==> config.mk <==
export PLATFORM = asap7
export DESIGN_NAME = uart_sample_streamer
export DESIGN_NICKNAME = d
export VERILOG_FILES = /design/src/rtl/uart_stream_pkg.sv /design/src/rtl/uart_sample_streamer_prio.sv /design/src/rtl/uart_sample_streamer.sv
export SDC_FILE = /design/constraint.sdc
export NUM_CORES = 1
export LEC_CHECK = 0
export BUFFER_PORTS_ARGS = -buffer_cell BUFx2_ASAP7_75t_R
export CORE_ASPECT_RATIO = 0.5
export CORE_MARGIN = 2
export CORE_UTILIZATION = 58
export CORNER = BC
export DETAILED_ROUTE_END_ITERATION = 8
export HOLD_SLACK_MARGIN = 10.0
export PLACE_DENSITY = 0.8
export REMOVE_ABC_BUFFERS = 1
export SYNTH_ARGS = -nofsm -noshare
export SYNTH_HDL_FRONTEND = slang
export SYNTH_SLANG_ARGS = --single-unit
==> constraint.sdc <==
# times in ps, capacitances in fF
create_clock -name clk -period 290 [get_ports clk]
set_input_delay 29 -clock clk [delete_from_list [all_inputs] [get_ports clk]]
set_output_delay 29 -clock clk [all_outputs]
set_load 1 [all_outputs]
==> src/rtl/uart_stream_pkg.sv <==
// Shared types and constants for the UART sample streamer.
// States, header byte values and the bytes-per-sample helper.
package uart_stream_pkg;

  typedef enum logic [2:0] {
    IDLE,
    HDR_C,
    HDR_H,
    CH_ID,
    DATA,
    NEXT
  } st_t;

  localparam logic [7:0] ASC_C = 8'h43;
  localparam logic [7:0] ASC_H = 8'h48;
  localparam logic [7:0] ASC_0 = 8'h30;

  function automatic int nb_of(input int w);
    return (w + 7) / 8;
  endfunction

endpackage

==> src/rtl/uart_sample_streamer_prio.sv <==
// Finds the lowest set mask bit at or above index `from`.
// In: mask, from. Out: nxt (index), found.
module prio_next_ch
  import uart_stream_pkg::*;
#(
  parameter int N_CH = 4,
  parameter int CW   = 3
) (
  input  logic [N_CH-1:0] mask,
  input  logic [CW-1:0]   from,
  output logic [CW-1:0]   nxt,
  output logic            found
);

  // Descending scan so the lowest qualifying bit wins.
  always_comb begin
    nxt   = '0;
    found = 1'b0;
    for (int i = N_CH - 1; i >= 0; i--) begin
      if (mask[i] && (CW'(i) >= from)) begin
        nxt   = CW'(i);
        found = 1'b1;
      end
    end
  end

endmodule

==> src/rtl/uart_sample_streamer.sv <==
// Snapshots N_CH samples on a decimated sample_clk edge and streams them
// as "CH<id><bytes>" packets to uart_tx (tx_start/tx_data/tx_busy).
// Also: en, ch_mask, samples in; frame_active, drop_count, led_frame out.
module uart_sample_streamer
  import uart_stream_pkg::*;
#(
  parameter int W        = 16,
  parameter int N_CH     = 4,
  parameter int DECIMATE = 1
) (
  input  logic            clk,
  input  logic            rst_n,
  input  logic            sample_clk,
  input  logic            en,
  input  logic [N_CH-1:0] ch_mask,
  input  logic [N_CH*W-1:0] samples,
  output logic            tx_start,
  output logic [7:0]      tx_data,
  input  logic            tx_busy,
  output logic            frame_active,
  output logic [7:0]      drop_count,
  output logic            led_frame
);

  localparam int NB = nb_of(W);
  localparam int EW = NB * 8;
  localparam int CW = $clog2(N_CH + 1);

  st_t state, state_n;
  logic [CW-1:0] ch, ch_n;
  logic [1:0] bidx, bidx_n;
  logic guard;
  logic sc_q;
  logic [15:0] dec_cnt;
  logic [N_CH*W-1:0] sh;
  logic [N_CH-1:0] shm;

  logic edge_s, trig, can_tx, load, done;
  logic [N_CH-1:0] pm;
  logic [CW-1:0] pfrom, pnxt;
  logic pfound;
  logic signed [W-1:0] cur;
  logic signed [EW-1:0] ext;

  assign edge_s = sample_clk & ~sc_q;
  assign trig = edge_s & en &
                (dec_cnt == 16'(DECIMATE - 1));
  assign can_tx = ~tx_busy & ~guard;
  assign frame_active = (state != IDLE);

  // IDLE picks the first channel from the live mask;
  // NEXT continues above ch in the shadow mask.
  assign pm = (state == IDLE) ? ch_mask : shm;
  assign pfrom = (state == IDLE) ? '0 : ch + CW'(1);

  prio_next_ch #(
    .N_CH (N_CH),
    .CW   (CW)
  ) u_prio (
    .mask  (pm),
    .from  (pfrom),
    .nxt   (pnxt),
    .found (pfound)
  );

  assign cur = sh[ch*W +: W];
  assign ext = EW'(cur);

  always_comb begin
    state_n  = state;
    ch_n     = ch;
    bidx_n   = bidx;
    tx_start = 1'b0;
    tx_data  = '0;
    load     = 1'b0;
    done     = 1'b0;
    unique case (state)
      IDLE: begin
        if (trig) begin
          load = 1'b1;
          if (pfound) begin
            ch_n    = pnxt;
            state_n = HDR_C;
          end
        end
      end
      HDR_C: begin
        if (can_tx) begin
          tx_start = 1'b1;
          tx_data  = ASC_C;
          state_n  = HDR_H;
        end
      end
      HDR_H: begin
        if (can_tx) begin
          tx_start = 1'b1;
          tx_data  = ASC_H;
          state_n  = CH_ID;
        end
      end
      CH_ID: begin
        if (can_tx) begin
          tx_start = 1'b1;
          tx_data  = ASC_0 + 8'(ch);
          bidx_n   = 2'(NB - 1);
          state_n  = DATA;
        end
      end
      DATA: begin
        if (can_tx) begin
          tx_start = 1'b1;
          tx_data  = ext[{bidx, 3'b000} +: 8];
          if (bidx == 2'd0) state_n = NEXT;
          else bidx_n = bidx - 2'd1;
        end
      end
      NEXT: begin
        if (pfound) begin
          ch_n    = pnxt;
          state_n = HDR_C;
        end else begin
          done    = 1'b1;
          state_n = IDLE;
        end
      end
      default: state_n = IDLE;
    endcase
  end

  always_ff @(posedge clk or negedge rst_n) begin
    if (!rst_n) begin
      state      <= IDLE;
      ch         <= '0;
      bidx       <= '0;
      guard      <= 1'b0;
      sc_q       <= 1'b0;
      dec_cnt    <= '0;
      sh         <= '0;
      shm        <= '0;
      drop_count <= '0;
      led_frame  <= 1'b0;
    end else begin
      state <= state_n;
      ch    <= ch_n;
      bidx  <= bidx_n;
      // Covers the cycle before uart_tx raises busy.
      guard <= tx_start;
      sc_q  <= sample_clk;
      if (!en) begin
        dec_cnt <= '0;
      end else if (edge_s) begin
        if (dec_cnt == 16'(DECIMATE - 1)) dec_cnt <= '0;
        else dec_cnt <= dec_cnt + 16'd1;
      end
      if (load) begin
        sh  <= samples;
        shm <= ch_mask;
      end
      if (trig && state != IDLE && drop_count != 8'hFF)
        drop_count <= drop_count + 8'd1;
      if (done) led_frame <= ~led_frame;
    end
  end

endmodule
==> results, run 1 <==
- After the first detailed-routing iteration, the DRC count stood at 218.
- The worst setup path is captured at an output port.
- Counting flops and latches in the post-synthesis netlist gives approximately 100.
- The layout-stage area growth over the synthesis result is 24.7%.
- The largest single stage delay on the critical path is 44 ps.
- The maximum fanout count along the critical path is 32.
- Once the floorplan was initialized, standard cells occupied about three fifths of the core.
- The post-DP HPWL is between 1000 and 1500 um.
- Between clock sinks in the finished design, the worst skew comes to 4.27 ps.
- The number of standard-cell rows in the floorplan is 30.
- At the placement stage, the worst setup path has a slack of approximately 50 ps.
- The largest vdd supply drop is 6.78 mV.
- The count of synthesis-stage warnings from yosys is 1.
- The register area share after synthesis is 46.8%.
- The cell family contributing the most delay on the critical path is compound AO/OA/AOI/OAI gates.
- For this run, asynchronously set or reset flops after synthesis account for 100%.
- The quantity of I/O buffers inserted on ports is just over 90.
- The placer's final routability congestion estimate is 0.556.
- Subtracting the final worst setup slack from the clock period gives between 200 and 300 ps.
- In this run the worst hold path is classified as in -> reg.
- Setup repair after global routing left no endpoint under its margin.
- The count of vias placed by the detailed router is around 6.3k.
- After clock tree synthesis, the clock-pin slew on the worst setup and hold paths is between 20 and 25 ps.
- The number of antenna diodes in the final layout is 0.
- The run finished with clean final reports.
- Buffers inserted during clock tree synthesis total 9.
- The worst slew margin relative to its limit is approximately 56%.
- During I/O placement, the number of pins put on the boundary was around 90.
- The critical path goes through BUFx4, NAND2x1, OA211x2, OR3x1, OA211x2, AO21x1, BUFx2.
- The floorplan step defined a core boundary enclosing ~140 um^2.
- Clock tree synthesis found a total of 101 sinks.
- The remaining number of nets flagged by the antenna check after routing is 0.
- After layout, the worst setup slack is between 9 and 10 ps.
- The start-to-end type of the worst setup path is reg -> out.
- The critical path data arrival time is approximately 250 ps.
- The die covers between 200 and 300 um^2.
- In this run the power density over the cells is roughly 23000 nW/um^2.
- The layout cell share with drive strength beyond 1 is between 40 and 50%.
- The library cell used most frequently in the layout, excluding fill and tap cells, is BUFx2_ASAP7_75t_R.
- Dividing the detail-routed via count by the number of cells gives roughly 6.8.
- The actual transition at the worst max-transition pin is 140 ps.
- Counting stages on the worst path, the most repeated cell is OA211x2_ASAP7_75t_R.
- Counting along the longest clock path gives a buffer depth of 2.
- Global routing consumed, over all layers together, under 10% of the routing resources.
- For flop-to-flop paths, the worst setup slack is about 31 ps.
- The overall die width is slightly above 20 um.
- The later pin in the worst-skew pair is clocked with a latency of just under 50 ps.
- In the final routing, the length of wire on M2 measures 593 um.
- Wire segments on M4 add up to 206 um in the final route.
- After detailed routing, the total wire length is 1730 um.
- The die height is about 12 um.
- The combined buffer and inverter count along the critical path is 2.
- TritonCTS built the clock tree.
- Entering global routing, the biggest net connects between 60 and 70 pins.
- Wire segments on M3 add up to around 850 um in the final route.
- Power comes to about 2.4 mW.
- Of the available clock period, the critical path in the final layout requires 96.6%.
- The first global-routing pass estimated around 2800 um of wire.
- The startpoint kind of the worst setup timing path is a flop.
- The post-synth design cell area is between 80 and 90 um^2.
- Among all stages on the critical path, the largest delay is contributed by DFFASRHQNx1_ASAP7_75t_R.
- The cell count after synthesis came out at approximately 570.
- Dividing the detail-routed wire length by the instance count gives roughly 1.9 um.
- The top cell types in the final layout, fill and taps aside, are 200 x BUFx2_ASAP7_75t_R, 101 x DFFASRHQNx1_ASAP7_75t_R, 101 x TIEHIx1_ASAP7_75t_R, 68 x AO21x1_ASAP7_75t_R, 59 x INVx1_ASAP7_75t_R.
- The final count of negative-setup-slack endpoints is 0.
- In the routed design, unresolved DRC markers number 0.
- The total overflow left after global routing is 0.
- The static leakage is a little over 50 nW.
- The final net count is roughly 940.
- The number of hold violations in the final report is 0.
- The average footprint of a synthesized cell is approximately 0.14 um^2.
- The worst path required time is 261 ps.
- The via count of the first global-routing pass came to roughly 6k.
- The max-cap check violation count is 0.
- The number of H-tree levels is 3.
- Derived from the worst setup path, the maximum achievable clock frequency is 3570 MHz.
- The number of different library cells in the post-synthesis netlist is 35.
- Among all flip-flop cells after synthesis, the most frequent one is DFFASRHQNx1_ASAP7_75t_R.
- The final number of max-transition violations is 0.
- The total iterations of the first detailed-routing run is 4.
- The clock tree root buffer cell is BUFx4_ASAP7_75t_R.
-- cells by family after synthesis --
group	count (synthesis)	share of synthesized area, %
simple gates	205	23.0
xor+xnor	14	2.75
other cells	1	0.0535
compound gates	159	20.0
buf+inv	94	7.38
flops	101	46.8
-- what timing repair did --
action,in CTS,in global routing
setup endpoints to repair,0,2
hold buffers,107,1
setup buffers,0,0
endpoints found under the hold margin,84,8
gates resized for setup,0,2
-- worst min-delay path: stages --
cell	delay, ps
BUFx2_ASAP7_75t_R	11
BUFx3_ASAP7_75t_R	20
AND3x1_ASAP7_75t_R	15
-- power breakdown --
part | internal, mW | total [mW] | switching, mW
sequential | 0.775 | 0.916 | 0.141
combinational | 0.629 | 1.19 | 0.559
clock | 0.116 | 0.286 | 0.170
total | 1.52 | 2.39 | 0.870
-- final cells by class --
| cell class | count | area [um^2] |
|---|---|---|
| sequential | 101 | 38.3 |
| multi-input combinational | 378 | 37.4 |
| fill | 687 | 33.6 |
| timing repair buffer | 212 | 15.8 |
| tie | 101 | 4.42 |
| inverter | 61 | 2.76 |
| tap | 60 | 1.75 |
| clock buffer | 12 | 1.34 |
| clock inverter | 3 | 0.248 |
-- sequential cells by signal (all words and copies together), names as in the netlist --
signal,cells
sh,64
dec_cnt,16
guard,1
drop_count,8
bidx,2
led_frame,1
ch,2
sc_q,1
shm,3
state,3
-- per-stage QoR --
stage	TNS, ps	instance area [um^2]	hold slack (ps)	instances	util [%]
2_1_floorplan	-7807	82.9	12.1	641	-
5_1_grt	0	102	11.2	928	75.2
4_1_cts	0	102	11.8	927	75.2
3_3_place_gp	0	92.5	33.4	805	68.2
6_report	0	102	13.3	928	75.2
3_5_place_dp	0	92.5	33.5	805	68.2
-- Yosys cell counts, types with 11 or more instances --
master                   number  area share (%)
DFFASRHQNx1_ASAP7_75t_R     101              47
AO21x1_ASAP7_75t_R           68             7.3
INVx1_ASAP7_75t_R            60             3.2
AND2x2_ASAP7_75t_R           52             5.6
NOR2x1_ASAP7_75t_R           42             4.5
NAND2x1_ASAP7_75t_R          39             4.2
OA211x2_ASAP7_75t_R          31             4.4
AO21x2_ASAP7_75t_R           25             3.1
AND3x1_ASAP7_75t_R           18             1.9
BUFx2_ASAP7_75t_R            18             1.6
OR3x1_ASAP7_75t_R            18             1.9
OR4x1_ASAP7_75t_R            12             1.5
OA21x2_ASAP7_75t_R           11             1.4
-- path summary, 6_finish.rpt --
kind,startpoint,endpoint,cells past startpoint
max,ch[0],tx_data[0],7
max reg2reg,dec_cnt[0],sh[57],6
min,en,dec_cnt[7],3
max in group asynchronous,rst_n,drop_count[1],4
min in group asynchronous,rst_n,sh[46],4
min reg2reg,bidx[1],bidx[1],1
-- per-layer routing --
metal | GRT usage, % | vias to the layer above | part of all wire (%)
M1 | - | 2409 | -
M2 | 18.6 | 3361 | 34
M3 | 16.6 | 456 | 49
M4 | 2.29 | 72 | 12
M5 | 2.44 | 0 | 4.8
M6 | 0 | 0 | 0
M7 | 0 | - | 0
(Power assumes the default switching activity.)
==> run 2: changes to the inputs <==
RECOVER_POWER = 25   (was not set)
==> results, run 2 (same netlist as run 1, synthesis figures left out) <==
- The number of DRC violations after detailed routing is 0.
- The largest vdd supply drop is 6.78 mV.
- In this run the critical register-to-register path is captured at sh[57].
- The repair_antennas step left the layout with diodes totalling 0.
- The number of standard-cell rows in the floorplan is 30.
- The power share of the clock group is about an eighth.
- The tool flagged a number of max-cap violations equal to 0.
- The routed length per placed instance is roughly 1.9 um.
- Of all nets on the critical path, the largest fanout is 32.
- After layout, the worst path uses a little over nine tenths of the clock period.
- The first detailed-routing pass ran for 4 iterations.
- Final hold analysis gives a worst-case slack of between 10 and 15 ps.
- The worst hold path begins at en.
- The overall global routing resource usage is between 8 and 9%.
- The overall die width is between 20 and 25 um.
- From synthesis to final layout, the design area changed by 24.6%.
- The number of design-rule violations left by the first detailed-router iteration is between 200 and 250.
- Cell internal power was estimated by the tool at ~1.5 mW.
- The start-to-end type of the worst setup path is reg -> out.
- The final number of max-transition violations is 0.
- Traced cell by cell, the critical path runs through BUFx4, NAND2x1, OA211x2, OR3x1, OA211x2, AO21x1, BUFx2.
- The starting density of the core is 60.3%.
- At the end of routability-driven placement, the weighted congestion stood at between 0.5 and 0.6.
- The tree built by TritonCTS fans out to roughly 100 sinks.
- Timing would allow up to approximately 3600 MHz.
- Leaving out fill and tap cells, the most frequent cells in the layout are 202 x BUFx2_ASAP7_75t_R, 101 x DFFASRHQNx1_ASAP7_75t_R, 101 x TIEHIx1_ASAP7_75t_R, 68 x AO21x1_ASAP7_75t_R, 59 x INVx1_ASAP7_75t_R.
- For this design, the slowest cell found on the critical path is DFFASRHQNx1_ASAP7_75t_R.
- In this design, the stage delay of the slowest critical-path cell is 44 ps.
- The floorplan step defined a die boundary enclosing 258 um^2.
- The count of boundary I/O pins is a little over 90.
- The clock tree root buffer cell is BUFx4_ASAP7_75t_R.
- The minimum setup slack among reg-to-reg paths is between 30 and 40 ps.
- The actual transition at the worst max-transition pin is around 230 ps.
- The library cell used most frequently in the layout, excluding fill and tap cells, is BUFx2_ASAP7_75t_R.
- The setup fix buffers added after clock tree synthesis is 0.
- Setup repair after global routing left no endpoint under its margin.
- The sequential share of power is approximately two fifths.
- The number of CTS-inserted buffers is 9.
- For the worst setup path, the data arrival time is 251 ps.
- The number of cells on the worst reg-to-reg path is 6.
- The number of hold violations in the final report is 0.
- The register with the highest flop count is sh.
- The flow ran to the end, and the final reports show no timing, DRC or antenna violations.
- Counting stages on the worst path, the most repeated cell is OA211x2_ASAP7_75t_R.
- The final wirelength is 1730 um.
- The count of filler cells inserted in the layout is just under 700.
- The via count of the first global-routing pass came to 5893.
- TritonCTS built the clock tree.
- The multi-input combinational cells in the finished layout cover a total of 37.4 um^2.
- The clock slew at the register clock pins of the worst setup and hold paths is roughly 22 ps.
- Setup violations remaining at the end of the flow were counted as 0.
- The number of H-tree levels is 3.
- The wire length of the first global-routing pass is roughly 2800 um.
- The startpoint kind of the worst setup timing path is a flop.
- The setup total negative slack is 0 ps.
- In the final layout, the registers with the most flip-flops are sh x64, dec_cnt x16, drop_count x8.
- The cell depth of the worst min-delay path is 3.
- The startpoint of the lowest-slack register-to-register path is dec_cnt[0].
- The standard cell core area is approximately 140 um^2.
- The later pin in the worst-skew pair is clocked with a latency of 50 ps.
- The die height is 12.4 um.
- The count of nets left with antenna violations once routing finished came out at 0.
- The final layout contains approximately 940 nets.
- The combinational group share of total power is 49.7%.
- Using the TritonRoute via totals, the vias-per-cell ratio works out to just under 7.
- The register with the most flip-flops in the layout has between 60 and 70 of them.
- STA classifies the critical path endpoint as an output port.
- The quantity of I/O buffers inserted on ports is about 90.
- Summed over all nets, the switching power comes to slightly below 0.9 mW.
- The worst path required time is roughly 260 ps.
- Cells with a size suffix above 1 make up 43.1% of the layout.
- The endpoint of the worst hold path is dec_cnt[7].
- The pin count of the biggest net entering global routing is 67.
- Headroom to the max-slew limit came out at a little over a quarter.
- The final period demand of the worst path is roughly 280 ps.
- The clock arrives with 4.27 ps of skew.
- Dividing total power by cell area gives a power density of roughly 23000 nW/um^2.
- The number of buffers between clock root and the deepest sink is 2.
- The static leakage is ~52 nW.
- The area used by sequential logic in the layout is 38.3 um^2.
- The type of the tightest min-delay check is in -> reg.
- In this run switching power makes up 36.4% of total power.
- Global routing finished with a remaining overflow of 0.
- Detailed routing inserted a total of 6295 vias.
- The post-DP HPWL is between 1000 and 1500 um.
run 2: critical path, delay by kind of cell, from the launching register on:
family          cells  cell delay [ps]
compound gates      3               68
buf+inv             2               52
flops               1               44
simple gates        2               29
run 2: through the flow:
| stage | worst slack, ps | cells | cell area, um^2 | total power [mW] | utilization (%) |
|---|---|---|---|---|---|
| floorplan | -131 | 641 | 82.9 | 1.92 | - |
| global placement | 52.7 | 805 | 92.5 | 2.06 | 68.2 |
| detailed placement | 49.8 | 805 | 92.5 | 2.07 | 68.2 |
| CTS | 7.93 | 927 | 102 | 2.38 | 75.2 |
| global route | 0.0841 | 928 | 102 | 2.47 | 75.2 |
| finish | 9.97 | 928 | 102 | 2.39 | 75.2 |
run 2: final cells by class:
cell class / instances / area share [%]
inverter: 61 / 2.70
timing repair buffer: 212 / 15.4
tap: 60 / 1.72
clock inverter: 3 / 0.243
multi-input combinational: 378 / 36.7
sequential: 101 / 37.6
tie: 101 / 4.33
clock buffer: 12 / 1.32
run 2: worst max path at each step:
stage	start	slack (ps)	end
6_report	ch[0]	10	tx_data[0]
5_1_grt	ch[0]	0.08	tx_data[0]
4_1_cts	ch[1]	8	tx_data[0]
3_5_place_dp	dec_cnt[0]	50	sh[54]
3_3_place_gp	dec_cnt[0]	53	sh[54]
2_1_floorplan	state[2]	-131	ch[0]
run 2: power by group through the flow:
stage          combinational (mW)  clock [mW]  sequential, mW
3_5_place_dp                 1.14           0           0.930
5_1_grt                      1.24       0.304           0.928
4_1_cts                      1.18       0.288           0.915
3_3_place_gp                 1.13           0           0.928
6_report                     1.19       0.286           0.916
2_1_floorplan               0.924           0           0.995
run 2: layer usage:
metal	track usage [%]	routed length, um	share of wire [%]
M2	18.6	592	34
M3	16.6	848	49
M4	2.29	206	12
M5	2.44	84	4.8
M6	0	0	0
M7	0	0	0
run 2: repair_timing:
item / CTS / global route
resized for setup: 0 / 2
setup endpoints to repair: 0 / 2
hold buffers: 107 / 1
endpoints found under the hold margin: 84 / 8
